[src/rtl/fetch_pkg.sv]
// Shared types and constants for the instruction-fetch stage.
// Optional bypass path is enabled with FETCH_BUFFER_BYPASS_EN (see fetch_buffer).
package fetch_pkg;

    typedef enum logic [0:0] {
        RUN,
        DRAIN
    } fetch_state_e;

    localparam int unsigned XLEN = 32;

    typedef struct packed {
        logic [XLEN-1:0] pc;
        logic [XLEN-1:0] instr;
    } fetch_entry_t;

    localparam int unsigned PC_STEP = 4;
    localparam logic [31:0] INSTR_NOP = 32'h0000_0013;

endpackage

[src/rtl/sync_fifo.sv]
// Synchronous FIFO with a registered storage array, flush, and extra-MSB pointers.
// DEPTH must be a power of two >= 2.
module sync_fifo #(
    parameter int unsigned DEPTH = 4,
    parameter type entry_t = logic [63:0]
) (
    input  logic                   clk,
    input  logic                   rst,
    input  logic                   push_i,
    input  entry_t                 wdata_i,
    input  logic                   pop_i,
    input  logic                   flush_i,
    output entry_t                 rdata_o,
    output logic                   full_o,
    output logic                   empty_o,
    output logic [$clog2(DEPTH):0] count_o
);

    localparam int unsigned AW = $clog2(DEPTH);

    logic [AW:0] wr_ptr_q, wr_ptr_d;
    logic [AW:0] rd_ptr_q, rd_ptr_d;
    entry_t      mem_q [DEPTH];
    entry_t      mem_d [DEPTH];

    always_comb begin
        mem_d    = mem_q;
        wr_ptr_d = wr_ptr_q;
        rd_ptr_d = rd_ptr_q;
        if (push_i) begin
            mem_d[wr_ptr_q[AW-1:0]] = wdata_i;
            wr_ptr_d                = wr_ptr_q + (AW+1)'(1);
        end
        if (pop_i) begin
            rd_ptr_d = rd_ptr_q + (AW+1)'(1);
        end
        // Flush wins over a same-cycle push/pop.
        if (flush_i) begin
            wr_ptr_d = '0;
            rd_ptr_d = '0;
        end
    end

    always_ff @(posedge clk) begin
        if (rst) begin
            wr_ptr_q <= '0;
            rd_ptr_q <= '0;
        end else begin
            wr_ptr_q <= wr_ptr_d;
            rd_ptr_q <= rd_ptr_d;
        end
    end

    always_ff @(posedge clk) begin
        mem_q <= mem_d;
    end

    assign empty_o = (wr_ptr_q == rd_ptr_q);
    assign full_o  = (wr_ptr_q[AW] != rd_ptr_q[AW]) &&
                     (wr_ptr_q[AW-1:0] == rd_ptr_q[AW-1:0]);
    assign count_o = wr_ptr_q - rd_ptr_q;
    assign rdata_o = mem_q[rd_ptr_q[AW-1:0]];

endmodule

[src/rtl/fetch_buffer.sv]
// Fetch stage: sequential PC, credit-limited imem requests, PC-tagged response FIFO to decode.
// Define FETCH_BUFFER_BYPASS_EN to forward a response straight to decode when the FIFO is empty.
module fetch_buffer
    import fetch_pkg::*;
#(
    parameter int unsigned           DATA_WIDTH = 32,
    parameter int unsigned           DEPTH      = 4,
    parameter logic [DATA_WIDTH-1:0] RESET_PC   = '0
) (
    input  logic                   clk,
    input  logic                   rst,
    input  logic                   redirect,
    input  logic [DATA_WIDTH-1:0]  redirect_pc,
    output logic                   imem_req_valid,
    input  logic                   imem_req_ready,
    output logic [DATA_WIDTH-1:0]  imem_req_addr,
    input  logic                   imem_rsp_valid,
    input  logic [DATA_WIDTH-1:0]  imem_rsp_data,
    output logic                   dec_valid,
    input  logic                   dec_ready,
    output logic [DATA_WIDTH-1:0]  dec_instr,
    output logic [DATA_WIDTH-1:0]  dec_pc,
    output logic [$clog2(DEPTH):0] occupancy
);

    localparam int unsigned CW = $clog2(DEPTH) + 1;

    typedef struct packed {
        logic [DATA_WIDTH-1:0] pc;
        logic [DATA_WIDTH-1:0] instr;
    } entry_t;

    fetch_state_e          state_q, state_d;
    logic [DATA_WIDTH-1:0] fetch_pc_q, fetch_pc_d;
    logic [DATA_WIDTH-1:0] rsp_pc_q, rsp_pc_d;
    logic [DATA_WIDTH-1:0] target_pc;
    logic [CW-1:0]         inflight_q, inflight_d;
    logic [CW-1:0]         fifo_count;
    logic [CW:0]           credits_used;
    logic                  run, req_fire, rsp_take, bypass, push, pop;
    logic                  fifo_full, fifo_empty;
    entry_t                push_entry, head;

    assign target_pc    = {redirect_pc[DATA_WIDTH-1:2], 2'b00};
    assign run          = (state_q == RUN);
    assign credits_used = {1'b0, inflight_q} + {1'b0, fifo_count};

    // Every outstanding request owns a FIFO slot, so responses can never overflow it.
    assign imem_req_valid = !rst && run && !redirect && (credits_used < (CW+1)'(DEPTH));
    assign imem_req_addr  = fetch_pc_q;
    assign req_fire       = imem_req_valid && imem_req_ready;

    // Responses in DRAIN or in a redirect cycle belong to the squashed path.
    assign rsp_take = imem_rsp_valid && run && !redirect;

`ifdef FETCH_BUFFER_BYPASS_EN
    assign bypass = rsp_take && fifo_empty;
`else
    assign bypass = 1'b0;
`endif

    assign push       = rsp_take && !(bypass && dec_ready);
    assign push_entry = '{pc: rsp_pc_q, instr: imem_rsp_data};
    assign dec_valid  = !rst && run && (!fifo_empty || bypass);
    assign pop        = dec_valid && dec_ready && !fifo_empty;
    assign occupancy  = fifo_count;

    always_comb begin
        dec_instr = '0;
        dec_pc    = '0;
        if (dec_valid) begin
            if (bypass) begin
                dec_instr = imem_rsp_data;
                dec_pc    = rsp_pc_q;
            end else begin
                dec_instr = head.instr;
                dec_pc    = head.pc;
            end
        end
    end

    always_comb begin
        state_d    = state_q;
        fetch_pc_d = fetch_pc_q;
        rsp_pc_d   = rsp_pc_q;
        inflight_d = inflight_q + CW'(req_fire) - CW'(imem_rsp_valid);
        if (redirect) begin
            fetch_pc_d = target_pc;
            rsp_pc_d   = target_pc;
        end else begin
            if (req_fire) fetch_pc_d = fetch_pc_q + DATA_WIDTH'(PC_STEP);
            if (rsp_take) rsp_pc_d = rsp_pc_q + DATA_WIDTH'(PC_STEP);
        end
        case (state_q)
            RUN:     if (redirect && inflight_d != '0) state_d = DRAIN;
            DRAIN:   if (!redirect && inflight_d == '0) state_d = RUN;
            default: state_d = RUN;
        endcase
    end

    always_ff @(posedge clk) begin
        if (rst) begin
            state_q    <= RUN;
            fetch_pc_q <= RESET_PC;
            rsp_pc_q   <= RESET_PC;
            inflight_q <= '0;
        end else begin
            state_q    <= state_d;
            fetch_pc_q <= fetch_pc_d;
            rsp_pc_q   <= rsp_pc_d;
            inflight_q <= inflight_d;
        end
    end

    sync_fifo #(
        .DEPTH   (DEPTH),
        .entry_t (entry_t)
    ) u_fifo (
        .clk     (clk),
        .rst     (rst),
        .push_i  (push),
        .wdata_i (push_entry),
        .pop_i   (pop),
        .flush_i (redirect),
        .rdata_o (head),
        .full_o  (fifo_full),
        .empty_o (fifo_empty),
        .count_o (fifo_count)
    );

    a_no_push_full: assert property (@(posedge clk) disable iff (rst) !(push && fifo_full));
    a_no_orphan_rsp: assert property (@(posedge clk) disable iff (rst)
        !(imem_rsp_valid && inflight_q == '0));

endmodule

[config.mk]
export PLATFORM = ihp-sg13g2
export DESIGN_NAME = fetch_buffer
export DESIGN_NICKNAME = d
export VERILOG_FILES = /design/src/rtl/fetch_pkg.sv /design/src/rtl/sync_fifo.sv /design/src/rtl/fetch_buffer.sv
export SDC_FILE = /design/constraint.sdc
export NUM_CORES = 1
export LEC_CHECK = 0
export ABC_AREA = 1
export BUFFER_PORTS_ARGS = -buffer_cell sg13g2_buf_1
export CORE_ASPECT_RATIO = 1.1
export CORE_MARGIN = 20
export CORE_UTILIZATION = 60
export CTS_BUF_LIST = sg13g2_buf_8
export DETAILED_ROUTE_END_ITERATION = 8
export PLACE_DENSITY = 0.81
export SYNTH_ARGS = -nofsm -noshare
export SYNTH_HDL_FRONTEND = slang
export SYNTH_SLANG_ARGS = --single-unit
export TNS_END_PERCENT = 5
[constraint.sdc]
create_clock -name clk -period 2.9 [get_ports clk]
set_input_delay 0.58 -clock clk [delete_from_list [all_inputs] [get_ports clk]]
set_output_delay 0.58 -clock clk [all_outputs]
set_load 0.02 [all_outputs]
Word-level counts from Yosys, hierarchy flattened:

Cells that the tools add are included.
W data, S select, Z words.

* $add $sub $neg: 8
* $lt $le $gt $ge: 4
* equality and inequality tests: 1
* muxes and demuxes: 15
* bitwise gates (word level): 3
* reductions and logical operators: 20

Operators by type and width (number)
* $bwmux W256: 1
* $mux W32: 6
* $mux W64: 3
* $bmux W64 S2: 1
* $demux W64 S2: 1
* $add A32 B3 Y32 const B: 2
* $logic_and A1 B1 Y1: 12
* $add A3 B1 Y3 const B: 2
* $ge A3 B3 Y1 const B: 2
* $not A2 Y3: 2
* $add A3 B3 Y4: 1
* $lt A4 B3 Y1 const B: 1
* $reduce_bool A2 Y1: 2
* $add A3 B1 Y3: 1
* $eq A3 B3 Y1: 1
* $logic_not A1 Y1: 3
* $logic_not A3 Y1: 1
* $lt A3 B1 Y1 const B: 1
* $reduce_bool A3 Y1: 1
* $sub A3 B1 Y3: 1
* $sub A3 B3 Y3: 1
* $mux W1: 2
* $pmux W1 S2: 1
* $reduce_or A2 Y1: 1
* $not A1 Y1: 1

* register bits: 330
* input port bits: 70
* output and inout bits: 101
* word-level logic and storage cells: 67

Logic depth before layout (Yosys ltp):

* depth after elaboration: 11
* gate-level depth with buffers: 17
* mapped depth without buffers: 17

Hierarchy:

Synthesis repeated with hierarchy kept, for this count alone.

* cell total of the unflattened synthesis: 1875
* area, all modules: 31392.7 um^2

By module, submodules not included
* sync_fifo: instances 1, cells an instance 1297, area an instance 23740.8 um^2, seq. area each 12835.1 um^2
* fetch_buffer: instances 1, cells an instance 578, area an instance 7651.9 um^2, seq. area each 3135.3 um^2

Worst setup path before layout:

Ideal clock, no wire load.

* path kind: reg2reg
* from: register fetch_pc_q[2], in the netlist imem_req_addr[2]
* to: register fetch_pc_q[30], in the netlist imem_req_addr[30]
* library setup time: 124 ps
* arrival: 2216 ps
* required time: 2776 ps
* path slack: 559 ps
* stages on the path, launching flop included: 17
* path buffers: 0
* path through: dfrbpq_1 nand2_2 nor3_2 nand4_1 nor3_2 nand4_1 nor3_2 nand4_1 nor3_2 nand3_1 nor3_2 nand3_1 nor2_2 nand3_1 nand2b_1 nand3_1 a21oi_2

* longest elaborated chain between the ends: 3

RTL lines
* from (decl): RTL line fetch_buffer.sv:34 `logic [DATA_WIDTH-1:0] fetch_pc_q, fetch_pc_d;`
* from (signal assigned): RTL line fetch_buffer.sv:109 `fetch_pc_q <= fetch_pc_d;`
* $add A32 B3 Y32: RTL line fetch_buffer.sv:91 `if (req_fire) fetch_pc_d = fetch_pc_q + DATA_WIDTH'(PC_STEP);`
* $mux W32: RTL line fetch_buffer.sv:91
* $mux W32: RTL line fetch_buffer.sv:87 `if (redirect) begin`

No other way between the ends. The select of a mux whose other input is x is not followed.
A chain may end at the register's enable or synchronous reset.

Final worst setup path:

* from: register rsp_pc_q[2]
* to: register rsp_pc_q[30]

* longest elaborated chain between the ends: 3

RTL lines
* from (decl): RTL line fetch_buffer.sv:35 `logic [DATA_WIDTH-1:0] rsp_pc_q, rsp_pc_d;`
* from (signal assigned): RTL line fetch_buffer.sv:110 `rsp_pc_q <= rsp_pc_d;`
* $add A32 B3 Y32: RTL line fetch_buffer.sv:92 `if (rsp_take) rsp_pc_d = rsp_pc_q + DATA_WIDTH'(PC_STEP);`
* $mux W32: RTL line fetch_buffer.sv:92
* $mux W32: RTL line fetch_buffer.sv:87

No other way between the ends. The select of a mux whose other input is x is not followed.

==> flow_summary.ini <==
[outcome]
status = finished, final reports clean

[yosys]
synth-main-ff-cell = dfrbpq_1
ys_warn_count = 1
seq_area_frac_synth = 0.5629
synthCells = 1760
synth_top_area_share = 0.5629
synth_area_leaders = dfrbpq_1, nand2_1, o21ai_1
ys_ff_latch = 318
synth.avg_cell_area_um2 = 15.73
syn_area_um2 = 27680
synth_area_leader_cell = dfrbpq_1
synth_cell_types = 28

[detailed_routing]
vias = 13270
wl_metal3_um = 24300
dr.pass1.iters = 4
avgViaCountPerCell = 5.614
antenna_left = 0
wl_um = 54820
drt_iter0_markers = 668
dr_wl_metal4_um = 1824
drc_errors = 0
metal2Wirelength_um = 28690
wire_per_inst_um = 23.20

[die]
core_area_um2 = 44830
start_util = 0.6174
num_rows = 58
die_h_um = 265.3
io_pins = 171
num_tap_cells = 0
die-area_um2 = 64930
die_w_um = 244.8

[layout]
fin_nets = 2434
final_area_um2 = 32900
multi_input_area_um2 = 10430
final_cell_mix = buf_1, nand2_1, dfrbpq_1, tiehi, o21ai_1
register_area_um2 = 15580
layout_commonest_cell = buf_1
area_growth_pct = 18.88
final_cells = 2363
nFillCells = 2061
antenna-diode-count = 0
drive_gt1_frac = 0.03386

[timing]
hold_viol_final = 0
setup_viol = 0
worst-slew-pin-transition_ns = 0.6963
fmax_ghz = 0.3754
period_share = 0.9186
final.min_clock_period_ns = 2.664
drv_fanout = 0
slew_headroom = 0.7223
rsz0062_at_grt = no
tns_ns = 0
fin_skew_ns = 0.008299
slew_viol_final = 0

[clock_network]
clkSinkCount = 318
cts_made_buffers = 49
clk_latency_ns = 0.29
clk_path_buf_depth = 3
cts-root-buf = buf_8
path_clk_slew_ns = 0.03
cts_max_level = 3
cts_resized = 0
ctsHoldBuffers = 0
cts_tree = built

[global_route]
grt_pass1_vias = 13370
grt-ovfl-total = 0
grt_max_degree = 9
grt_antenna_before_repair = 0
grt_usage = 0.1095
grt_first_pass_wirelength_um = 85590

[setup_path]
reg2reg_from = rsp_pc_q[2]
critPathLaunch = rsp_pc_q[2]
crit_type = reg2reg
required_ns = 3.05
cp-start-kind = register
ff2ff_setup_slack_ns = 0.24
critPathCaptureType = register
reg2reg_to = rsp_pc_q[30]
crit_fanout = 4
crit_end = rsp_pc_q[30]
rr_worst_depth = 17
worstPathArrival_ns = 2.81

[hold_path]
hp-class = reg2reg

[place]
place_inst = 2311
dp_hpwl_um = 42780
placed_cell_area_um2 = 31720
gp_congestion = 0.5387
numPortBuffers = 164

[power]
p_per_area_nw_per_um2 = 293.0
p_leak_nw = 902.5
irDropWorstVdd_mv = 7.590

[job]
drv_cap = 0
-- power by group --
group / internal, mW / switching, mW / total (mW)
logic: 0.306 / 0.441 / 0.748
clock network: 1.25 / 1.05 / 2.30
registers: 6.46 / 0.135 / 6.60
-- how the worst min path moves through the flow --
stage,start,endpoint,slack (ns),depth (start not counted)
after floorplan,u_fifo.mem_q[128],u_fifo.mem_q[128],0.27,2
final,u_fifo.mem_q[196],u_fifo.mem_q[196],0.29,2
after CTS,u_fifo.mem_q[175],u_fifo.mem_q[175],0.29,2
after global placement,u_fifo.mem_q[210],u_fifo.mem_q[210],0.27,2
after detailed placement,u_fifo.mem_q[218],u_fifo.mem_q[218],0.28,2
after global routing,u_fifo.mem_q[187],u_fifo.mem_q[187],0.30,2
-- kinds of logic after synthesis --
kind of cell / synth area share
AND/OR/NAND/NOR: 0.1943
AO/OA/AOI/OAI: 0.1737
flip-flops: 0.5629
buffers and inverters: 0.05973
XOR/XNOR: 0.008916
other: 0.0005245
-- routing by layer --
layer,vias to the layer above,GRT usage,part of all wire
Metal4,0,0.001546,0.033
Metal2,5909,0.2701,0.52
Metal3,322,0.1757,0.44
Metal1,7036,-,-
Metal5,-,0,0
-- synthesized netlist by cell type (6+ instances only) --
master / n
nand2_1: 330
buf_1: 124
nor3_1: 7
a22oi_1: 88
dfrbpq_1: 318
o21ai_1: 260
xnor2_1: 12
nand3b_1: 6
nand4_1: 6
nand2b_1: 131
inv_1: 134
a21oi_1: 160
nand3_1: 116
nor2_1: 31
nor3_2: 10
-- through the flow --
step / setup WS, ns / util / power, mW / hold slack, ns
CTS: 0.2116 / 0.7336 / 9.652 / 0.2886
detailed placement: 0.2287 / 0.7077 / 7.382 / 0.2784
finish: 0.2361 / 0.7340 / 9.642 / 0.2865
global route: 0.01179 / 0.7340 / 9.919 / 0.2980
global placement: 0.3186 / 0.7077 / 7.338 / 0.2745
floorplan: 0.5593 / - / 7.159 / 0.2657
-- worst max-delay path: stages, from the launching register on --
cell      delay, ns
dfrbpq_1       0.23
nand3_1        0.15
nor2_2         0.10
nand4_1        0.23
nor3_2         0.13
nand4_1        0.13
buf_2          0.12
nor3_2         0.09
nand4_1        0.19
nor3_2         0.14
nand3_1        0.24
nor3_2         0.15
nand3_1        0.20
nor3_2         0.16
inv_1          0.07
nand2_1        0.04
nand3_1        0.07
a21oi_1        0.08
-- state kept, by name, summed over array words and instances (netlist names) --
register	count
imem_req_addr	30
inflight_q	3
rsp_pc_q	30
state_q	1
u_fifo.mem_q	248
u_fifo.rd_ptr_q	3
u_fifo.wr_ptr_q	3
-- final cells by class --
class | count | area share
Sequential cell | 318 | 0.4734
Multi-Input combinational cell | 1180 | 0.3171
Timing Repair Buffer | 359 | 0.08095
Tie cell | 322 | 0.07102
Clock buffer | 49 | 0.03513
Inverter | 134 | 0.02217
Clock inverter | 1 | 0.0002206
-- repair_timing --
action	4_1_cts	5_1_grt
setup buffers	0	2
endpoints found under the setup margin	0	4
hold endpoints to repair	0	0
(Power assumes the default switching activity.)
